===== src/rtl/leitura_matr_pkg.sv =====
// ---------------------------------------------------------------------------
// pkg_parque
// Definitions shared by the parking controller blocks: the entry-side writer,
// the plate store and the exit-side reader (leitura_matr).
//   MATR_W            : width of a licence plate word
//   DIA_W             : width of the day-of-week field
//   estado_leitura_t  : state encoding of the exit-side plate reader
// ---------------------------------------------------------------------------
package pkg_parque;

  localparam int MATR_W = 24;
  localparam int DIA_W  = 3;

  typedef enum logic [2:0] {
    IDLE,
    LER,
    COMP,
    LIMPA,
    ABRE,
    FALHA
  } estado_leitura_t;

endpackage


===== src/rtl/leitura_matr_temporizador.sv =====
// ---------------------------------------------------------------------------
// temporizador_barreira
// Loadable down-counter that times how long a barrier stays open. It is used
// by the exit reader and also by the entry side.
//   clk, rst_n : clock, asynchronous active-low reset
//   load       : load load_val into the counter (has priority over dec)
//   dec        : decrement by one; the counter saturates at zero
//   load_val   : value loaded on load
//   count      : current counter value
//   zero       : high while the counter is zero
// ---------------------------------------------------------------------------
module temporizador_barreira #(
  parameter int T_MAX = 16,
  parameter int W     = $clog2(T_MAX + 1)
) (
  input  logic         clk,
  input  logic         rst_n,
  input  logic         load,
  input  logic         dec,
  input  logic [W-1:0] load_val,
  output logic [W-1:0] count,
  output logic         zero
);

  logic [W-1:0] cnt_q;
  logic [W-1:0] cnt_d;

  // Next count: a load overrides a decrement, and a decrement at zero is
  // dropped so the counter can never wrap to its maximum.
  always_comb begin
    cnt_d = cnt_q;
    if (load) begin
      cnt_d = load_val;
    end else if (dec && (cnt_q != '0)) begin
      cnt_d = cnt_q - W'(1);
    end
  end

  always_ff @(posedge clk or negedge rst_n) begin
    if (!rst_n) begin
      cnt_q <= '0;
    end else begin
      cnt_q <= cnt_d;
    end
  end

  assign count = cnt_q;
  assign zero  = (cnt_q == '0);

endmodule


===== src/rtl/leitura_matr.sv =====
// ---------------------------------------------------------------------------
// leitura_matr
// Exit-side plate reader. On an exit request it scans the plate store slot by
// slot through a synchronous read port (one cycle of read latency). The first
// valid slot holding the plate is invalidated, a fine is flagged when the entry
// day differs from the current day, and the exit barrier is held open for
// T_ABERTA cycles. If no slot matches, NaoEncontrada pulses for one cycle.
//   CLK, RST_N          : clock, asynchronous active-low reset
//   Matricula, Dia      : plate and current day, captured on accept
//   MatrVal             : exit request, only looked at while idle
//   Rd_En, Rd_Addr      : store read request
//   Rd_Data, Rd_Valid,
//   Rd_Dia              : store read response, valid the cycle after Rd_En
//   Clr_En, Clr_Addr    : one-cycle slot invalidate
//   Ocupado             : request in progress
//   Barreira2           : exit barrier open
//   Multa               : one-cycle fine pulse
//   NaoEncontrada       : one-cycle plate-not-found pulse
// ---------------------------------------------------------------------------
module leitura_matr
  import pkg_parque::*;
#(
  parameter int N_LUG    = 8,
  parameter int AW       = 3,
  parameter int T_ABERTA = 16
) (
  input  logic              CLK,
  input  logic              RST_N,
  input  logic [MATR_W-1:0] Matricula,
  input  logic              MatrVal,
  input  logic [DIA_W-1:0]  Dia,
  output logic              Rd_En,
  output logic [AW-1:0]     Rd_Addr,
  input  logic [MATR_W-1:0] Rd_Data,
  input  logic              Rd_Valid,
  input  logic [DIA_W-1:0]  Rd_Dia,
  output logic              Clr_En,
  output logic [AW-1:0]     Clr_Addr,
  output logic              Ocupado,
  output logic              Barreira2,
  output logic              Multa,
  output logic              NaoEncontrada
);

  localparam int TW = $clog2(T_ABERTA + 1);

  estado_leitura_t   estado_q, estado_d;
  logic [MATR_W-1:0] matr_q, matr_d;
  logic [DIA_W-1:0]  dia_q, dia_d;
  logic [AW-1:0]     idx_q, idx_d;
  logic [AW-1:0]     hit_q, hit_d;
  logic [DIA_W-1:0]  dia_hit_q, dia_hit_d;

  logic              tmr_load;
  logic              tmr_dec;
  logic [TW-1:0]     tmr_count;
  logic              tmr_zero;

  temporizador_barreira #(
    .T_MAX (T_ABERTA),
    .W     (TW)
  ) u_tmr (
    .clk      (CLK),
    .rst_n    (RST_N),
    .load     (tmr_load),
    .dec      (tmr_dec),
    .load_val (TW'(T_ABERTA)),
    .count    (tmr_count),
    .zero     (tmr_zero)
  );

  // Next-state and output decode. Every strobe is a pure function of the
  // current state, so none can leak into another state and an asynchronous
  // reset drops them (and the barrier) immediately.
  always_comb begin
    estado_d      = estado_q;
    matr_d        = matr_q;
    dia_d         = dia_q;
    idx_d         = idx_q;
    hit_d         = hit_q;
    dia_hit_d     = dia_hit_q;
    tmr_load      = 1'b0;
    tmr_dec       = 1'b0;

    Rd_En         = (estado_q == LER);
    Rd_Addr       = idx_q;
    Clr_En        = (estado_q == LIMPA);
    Clr_Addr      = hit_q;
    Multa         = (estado_q == LIMPA) && (dia_hit_q != dia_q);
    Barreira2     = (estado_q == ABRE);
    NaoEncontrada = (estado_q == FALHA);
    Ocupado       = (estado_q != IDLE);

    case (estado_q)
      IDLE: begin
        if (MatrVal) begin
          matr_d   = Matricula;
          dia_d    = Dia;
          idx_d    = '0;
          estado_d = LER;
        end
      end
      LER: begin
        estado_d = COMP;
      end
      COMP: begin
        // An empty slot never matches, whatever stale plate it still holds.
        if (Rd_Valid && (Rd_Data == matr_q)) begin
          hit_d     = idx_q;
          dia_hit_d = Rd_Dia;
          estado_d  = LIMPA;
        end else if (idx_q == AW'(N_LUG - 1)) begin
          estado_d = FALHA;
        end else begin
          idx_d    = idx_q + AW'(1);
          estado_d = LER;
        end
      end
      LIMPA: begin
        tmr_load = 1'b1;
        estado_d = ABRE;
      end
      ABRE: begin
        // The timer enters ABRE holding T_ABERTA, so leaving on the cycle it
        // reads 1 keeps the barrier up for exactly T_ABERTA cycles.
        tmr_dec = !tmr_zero;
        if (tmr_count <= TW'(1)) begin
          estado_d = IDLE;
        end
      end
      FALHA: begin
        estado_d = IDLE;
      end
      default: begin
        estado_d = IDLE;
      end
    endcase
  end

  always_ff @(posedge CLK or negedge RST_N) begin
    if (!RST_N) begin
      estado_q  <= IDLE;
      matr_q    <= '0;
      dia_q     <= '0;
      idx_q     <= '0;
      hit_q     <= '0;
      dia_hit_q <= '0;
    end else begin
      estado_q  <= estado_d;
      matr_q    <= matr_d;
      dia_q     <= dia_d;
      idx_q     <= idx_d;
      hit_q     <= hit_d;
      dia_hit_q <= dia_hit_d;
    end
  end

endmodule


===== config.mk =====
export PLATFORM = ihp-sg13g2
export DESIGN_NAME = leitura_matr
export DESIGN_NICKNAME = d
export VERILOG_FILES = /design/src/rtl/leitura_matr_pkg.sv /design/src/rtl/leitura_matr_temporizador.sv /design/src/rtl/leitura_matr.sv
export SDC_FILE = /design/constraint.sdc
export NUM_CORES = 1
export LEC_CHECK = 0
export ABC_CLOCK_PERIOD_IN_PS = 1100
export BUFFER_PORTS_ARGS = -buffer_cell sg13g2_buf_2
export CAP_MARGIN = 20
export CORE_ASPECT_RATIO = 0.6
export CORE_UTILIZATION = 30
export CTS_BUF_LIST = sg13g2_buf_8
export CTS_CLUSTER_DIAMETER = 120
export DETAILED_ROUTE_END_ITERATION = 8
export SETUP_SLACK_MARGIN = 0.5
export SLEW_MARGIN = 30
export SYNTH_ARGS = -nofsm -noshare
export SYNTH_HDL_FRONTEND = slang
export SYNTH_HIERARCHICAL = 1
export SYNTH_SLANG_ARGS = --single-unit

===== constraint.sdc =====
create_clock -name CLK -period 1.1 [get_ports CLK]
set_input_delay 0.11 -clock CLK [delete_from_list [all_inputs] [get_ports CLK]]
set_output_delay 0.11 -clock CLK [all_outputs]
set_load 0.02 [all_outputs]

==> results.tsv, run 1 <==
stage	metric	value	unit
clocking	hold_buffers	0	
synthesis	synth_cell_types	30	
worst_setup_path	crit_family	simple AND/OR/NAND/NOR gates	
clocking	path_clk_slew	30	ps
worst_setup_path	worst-path-max-fanout	5	
global_route	grt_use_metal3	10.2	%
finish	synthToLayoutAreaGrowth	52.2	%
synthesis	synthCells	186	
sta	period_needed	1210	ps
outcome	status	finished, violations left	
place	io_buffers	69	
route	wirelength	8.99	mm
finish	antenna_cells	0	
global_route	grt_pass1_wl	13.3	mm
route	avgViaCountPerCell	5.27	
power_and_ir_drop	peakVddDrop	20.0	mV
power_and_ir_drop	cellLeakagePower	480	nW
worst_setup_path	slowest_delay	190	ps
worst_setup_path	crit_type	reg2reg	
global_route	grt_busiest_layer	Metal2	
synthesis	yosysSeqAreaShare	55.0	%
route	via_count	1813	
sta	fanout_violations	0	
route	wl_per_cell	26.1	um
clocking	tritoncts	done	
route	firstDrtPassIters	4	
finish	layout_commonest_cell	buf_2	
clocking	cts_htree_levels	3	
clocking	clock_latency	170	ps
clocking	clkSinkCount	44	
sta	slew_violations	0	
worst_setup_path	crit_path_end_kind	register	
synthesis	syn_area	3920	sq um
sta	finalSetupViolations	11	
global_route	antenna_found_initial	0	
worst_setup_path	path_cells	xor2_1 > nor4_2 > buf_2 > nand3_1 > or3_1 > buf_4 > mux2_1	
synthesis	yosys_warnings	4	
finish	multi_input_area	1740	sq um
sta	period_share	110	%
worst_setup_path	critPathBufInv	2	
finish	regArea	2180	sq um
die	dieHeight	124	um
place	place.gp.congestion	0.529	
global_route	grt_use_total	5.36	%
die	die_area	22600	sq um
finish	nets	397	
finish	final_cell_mix	69 x buf_2, 48 x buf_1, 33 x mux2_1, 33 x dfrbpq_1, 30 x buf_8	
worst_setup_path	slowest_stage	dfrbpq_2	
hold_path	min_path_type	in2reg	
place	hpwl	6.76	mm
die	tap_cells	0	
sta	fin_setup_tns	-900	ps
sta	fmax	0.825	GHz
synthesis	ys_ff_latch	44	
finish	fillers	728	
global_route	grt-ovfl-total	0	
clocking	cts_made_buffers	9	
die	pin_count	70	
power_and_ir_drop	finalPower	6.99	mW
worst_setup_path	cp.required	1150	ps
route	ant_nets	0	
die	die-width	183	um
global_route	gr-usage-metal4	0.0599	%
route	remaining_drc_errors	0	
worst_setup_path	critical_path_arrival	1270	ps
die	initial_core_util	30.7	%
job	maxCapViolations	0	
global_route	metal2_usage	11.3	%
outcome	violations	negative setup slack	
sta	rsz0062_at_grt	true	
die	core	12800	sq um
finish	drive_above_1_share	39.5	%
die	num_rows	23	
sta	skew	3.46	ps
clocking	cts-root-buf	buf_8	
worst_setup_path	start_kind	register	
global_route	grt_max_degree	9	
power_and_ir_drop	powerDensity	1170	nW/um^2
sta	hold_viol	0	
sta	fin_ws	-112	ps
synthesis	synth.avg_cell_area	21.1	sq um
sta	slew_headroom	90.9	%
clocking	clockBufferDepth	2	
global_route	grt_pass1_vias	2000	
route	drtIter0Drc	74	
sta	worst_pin_slew	228	ps
## cells by family (layout without fill, tap and decap cells)
kind of cell    Yosys count  in the layout  share of synthesized area [%]
compound gates           15             15                           3.84
flops                    44             44                           55.0
xor+xnor                 27             27                           10.0
other cells               2              5                          0.370
mux                      33             33                           15.3
buf+inv                  11            166                           2.27
simple gates             54             54                           13.2
## metrics by stage
stage | util [%] | setup slack [ps] | hold slack (ps) | area [sq um] | std cells
after global routing | 46.7 | -225 | 104 | 5960 | 344
after global placement | 38.7 | -175 | 298 | 4950 | 296
after CTS | 44.6 | -131 | 108 | 5690 | 331
after detailed placement | 38.7 | -199 | 299 | 4950 | 296
final | 46.7 | -112 | 122 | 5960 | 344
after floorplan | - | 13.0 | 207 | 4090 | 189
## sequential cells by signal, indices dropped and copies added, names as in the netlist
signal and flops:
dia_hit_q 3, Rd_Addr 3, Clr_Addr 3, matr_q 24
estado_q 3, u_tmr/count 5, dia_q 3
## worst paths after layout
check | from | endpoint | slack, ps | cells past startpoint
worst max register to register | matr_q[19] | Clr_Addr[2] | -110 | 7
worst max-delay path | matr_q[19] | Clr_Addr[2] | -110 | 7
worst min register to register | dia_q[2] | dia_q[2] | 320 | 1
min in group asynchronous | RST_N | u_tmr/count[0] | 160 | 1
max in group asynchronous | RST_N | estado_q[1] | 590 | 3
worst min-delay path | Matricula[0] | matr_q[0] | 120 | 2
## final cells by class
| cell class | instances | area share, % |
|---|---|---|
| tie cells | 5 | 0.608 |
| repair buffers | 144 | 28.7 |
| clock inverters | 7 | 0.639 |
| inverters | 6 | 0.882 |
| clock buffers | 9 | 3.56 |
| multi-input cells | 129 | 29.1 |
| flip-flops and latches | 44 | 36.5 |
## per-layer routing
metal,vias up,routed length (um)
Metal1,991,-
Metal5,-,0
Metal4,0,106
Metal3,16,4480
Metal2,806,4400
## synth_stat cells, drive strengths merged
master  number  area share (%)
and2         4            0.93
or4          4             1.5
or2          2            0.51
nand3b       2            0.65
nand3        3            0.69
a22oi        2            0.55
nor2b        5             1.3
tielo        1            0.19
mux2        33              15
buf          5             1.4
xnor2       16             5.9
nor4         4             1.1
nand4        4             1.1
dfrbpq      44              55
nor2         5            0.93
xor2        11             4.1
a21oi        5             1.3
o21ai        7             1.6
nand2       11             2.0
a221oi       1            0.37
nor3         5             1.2
nand2b       4             1.1
inv          6            0.83
or3          1            0.32
tiehi        1            0.19
## power breakdown
part / total, mW / switching, mW / internal, mW
sequential: 3.41 / 0.306 / 3.10
combinational: 2.53 / 0.901 / 1.62
clock: 1.06 / 0.440 / 0.621
## timing repair
item / 4_1_cts / 5_1_grt
pin swaps: 17 / 12
resized for setup: 36 / 21
setup buffers: 19 / 13
gates cloned: 0 / 0
endpoints found under the setup margin: 53 / 56
(Power assumes the default switching activity.)
==> run 2, diff against run 1 <==
--- a/config.mk
+++ b/config.mk
@@ -9,4 +9,6 @@
 export BUFFER_PORTS_ARGS = -buffer_cell sg13g2_buf_2
 export CAP_MARGIN = 20
+export CELL_PAD_IN_SITES_DETAIL_PLACEMENT = 1
+export CELL_PAD_IN_SITES_GLOBAL_PLACEMENT = 2
 export CORE_ASPECT_RATIO = 0.6
 export CORE_UTILIZATION = 30
@@ -14,6 +16,6 @@
 export CTS_CLUSTER_DIAMETER = 120
 export DETAILED_ROUTE_END_ITERATION = 8
+export PLACE_DENSITY_LB_ADDON = 0.1
 export SETUP_SLACK_MARGIN = 0.5
-export SLEW_MARGIN = 30
 export SYNTH_ARGS = -nofsm -noshare
 export SYNTH_HDL_FRONTEND = slang
==> constraint.sdc (replaced) <==
create_clock -name CLK -period 1.1 [get_ports CLK]
set_input_delay 0.11 -clock CLK [delete_from_list [all_inputs] [get_ports CLK]]
set_output_delay 0.11 -clock CLK [all_outputs]
set_load 0.05 [all_outputs]
==> run 2 against run 1 <==
  * The flow still finishes with violations (negative setup slack)
  * Die area unchanged
  * Critical path depth fell by 1
  * Global-route usage is essentially flat
  * Non-clock buffer count down 6
  * Critical path type unchanged
==> results.tsv, run 2 (same netlist as run 1, synthesis figures left out) <==
stage	metric	value	unit	change
outcome	violations	negative setup slack		unchanged
power_and_ir_drop	finalPower	6.81	mW	was 6.99 mW
global_route	grt-ovfl-total	0		unchanged
worst_setup_path	slowest_stage	or4_1		was dfrbpq_2
die	core	12800	sq um	unchanged
finish	nets	391		was 397
die	initial_core_util	30.7	%	unchanged
worst_setup_path	slowest_delay	260	ps	was 190 ps
finish	synthToLayoutAreaGrowth	47.7	%	was 52.2%
sta	skew	2.50	ps	was 3.46 ps
finish	regMostFlops	matr_q		unchanged
sta	fin_setup_tns	-840	ps	was -900 ps
finish	final_cell_mix	62 x buf_2, 54 x buf_1, 33 x dfrbpq_1, 33 x mux2_1, 28 x buf_8		was 69 x buf_2, 48 x buf_1, 33 x mux2_1, 33 x dfrbpq_1, 30 x buf_8
finish	layout_commonest_cell	buf_2		unchanged
worst_setup_path	path_cells	xnor2_1 > nand4_1 > or4_1 > buf_2 > o21ai_1 > a221oi_1		was xor2_1 > nor4_2 > buf_2 > nand3_1 > or3_1 > buf_4 > mux2_1
hold_path	min_from	Matricula[0]		unchanged
hold_path	hold_end	matr_q[0]		unchanged
clocking	cts-root-buf	buf_8		unchanged
worst_setup_path	reg2reg_slack	-110	ps	about the same
worst_setup_path	worst-path-max-fanout	3		was 5
sta	rsz0062_at_grt	true		unchanged
worst_setup_path	worst_r2r_endpoint	Rd_Addr[1]		was Clr_Addr[2]
die	die-width	183	um	unchanged
global_route	metal2_usage	11.9	%	was 11.3%
clocking	hold_buffers	0		unchanged
sta	worst_pin_slew	228	ps	about the same
worst_setup_path	timing.rr.start	matr_q[6]		was matr_q[19]
clocking	clockBufferDepth	2		unchanged
sta	slew_headroom	90.9	%	about the same
worst_setup_path	rr_worst_depth	6		was 7
die	dieHeight	124	um	unchanged
die	num_rows	23		unchanged
worst_setup_path	cp.required	1130	ps	was 1150 ps
clocking	clock_latency	170	ps	about the same
clocking	cts_made_buffers	9		unchanged
hold_path	whs_path_depth	2		unchanged
place	pre_cts_ws	-119	ps	was -199 ps
route	remaining_drc_errors	0		unchanged
sta	fanout_violations	0		unchanged
clocking	tritoncts	done		unchanged
worst_setup_path	start_kind	register		unchanged
finish	antenna_cells	0		unchanged
route	wirelength	8.81	mm	was 8.99 mm
outcome	status	finished, violations left		unchanged
worst_setup_path	crit_path_end_kind	register		unchanged
hold_path	min_path_type	in2reg		unchanged
power_and_ir_drop	peakVddDrop	13.1	mV	was 20.0 mV
sta	slew_violations	0		unchanged
clocking	clkSinkCount	44		unchanged
global_route	grt_max_degree	9		unchanged
sta	fin_ws	-107	ps	was -112 ps
route	firstDrtPassIters	4		unchanged
die	pin_count	70		unchanged
global_route	antenna_found_initial	0		unchanged
sta	holdWs	126	ps	was 122 ps
global_route	grt_pass1_vias	2090		was 2000
sta	hold_viol	0		unchanged
worst_setup_path	critPathBufInv	1		was 2
die	die_area	22600	sq um	unchanged
route	avgViaCountPerCell	5.19		was 5.27
global_route	grt_busiest_layer	Metal2		unchanged
place	hpwl	7.03	mm	was 6.76 mm
place	io_buffers	69		unchanged
global_route	grt_use_metal3	9.74	%	was 10.2%
worst_setup_path	critical_path_arrival	1240	ps	was 1270 ps
finish	drive_above_1_share	37.3	%	was 39.5%
sta	fmax	0.828	GHz	was 0.825 GHz
sta	period_needed	1210	ps	about the same
route	drtIter0Drc	47		was 74
clocking	cts_htree_levels	3		unchanged
place	place.gp.congestion	0.514		was 0.529
global_route	gr-usage-metal4	0	%	was 0.0599%
global_route	grt_use_total	5.37	%	was 5.36%
power_and_ir_drop	powerDensity	1180	nW/um^2	was 1170 nW/um^2
route	wl_per_cell	26.1	um	about the same
power_and_ir_drop	cellLeakagePower	452	nW	was 480 nW
global_route	grt_pass1_wl	13.5	mm	was 13.3 mm
worst_setup_path	crit_type	reg2reg		unchanged
sta	finalSetupViolations	11		unchanged
finish	largest_register_ffs	24		unchanged
clocking	path_clk_slew	30	ps	about the same
sta	period_share	110	%	about the same
route	via_count	1754		was 1813
worst_setup_path	crit_family	simple AND/OR/NAND/NOR gates		unchanged
route	ant_nets	0		unchanged
job	maxCapViolations	0		unchanged
die	tap_cells	0		unchanged
-- run 2: layout make-up --
class	instances	area, sq um
clock buffer	9	212
clock inverter	7	38.1
fill	858	6980
inverter	6	41.7
multi-input combinational	129	1750
sequential	44	2180
tie	5	36.3
timing repair buffer	138	1540
-- run 2: worst max path at each step --
| stage | start | endpoint | slack, ps | cells past startpoint |
|---|---|---|---|---|
| 3_3_place_gp | Rd_Data[5] | dia_hit_q[2] | -90 | 7 |
| 5_1_grt | matr_q[21] | Rd_Addr[1] | -240 | 6 |
| 3_5_place_dp | matr_q[21] | dia_hit_q[2] | -120 | 6 |
| 2_1_floorplan | estado_q[2] | u_tmr/count[3] | -70 | 6 |
| 6_report | matr_q[6] | Rd_Addr[1] | -110 | 6 |
| 4_1_cts | matr_q[20] | dia_hit_q[1] | -110 | 6 |
-- run 2: metrics by stage --
| stage | instance area [sq um] | instances | util, % |
|---|---|---|---|
| final | 5790 | 338 | 45.3 |
| after floorplan | 4000 | 189 | - |
| after global routing | 5790 | 338 | 45.3 |
| after global placement | 4940 | 303 | 38.6 |
| after detailed placement | 4940 | 303 | 38.6 |
| after CTS | 5710 | 333 | 44.7 |
-- run 2: report_power, final --
group	internal, mW	total [mW]	switching (mW)
clock network	0.620	1.04	0.421
logic	1.42	2.37	0.952
registers	3.10	3.39	0.288
-- run 2: per-layer routing --
| metal | vias up | routed length, um |
|---|---|---|
| Metal5 | - | 0 |
| Metal4 | 0 | 66 |
| Metal1 | 975 | - |
| Metal3 | 13 | 4320 |
| Metal2 | 766 | 4420 |
-- run 2: what timing repair did --
| action | in CTS | in global routing |
|---|---|---|
| setup endpoints to repair | 56 | 55 |
| gates resized for setup | 59 | 7 |
| setup buffers | 14 | 5 |
| hold endpoints to repair | 0 | 0 |
| pin swaps | 14 | 15 |
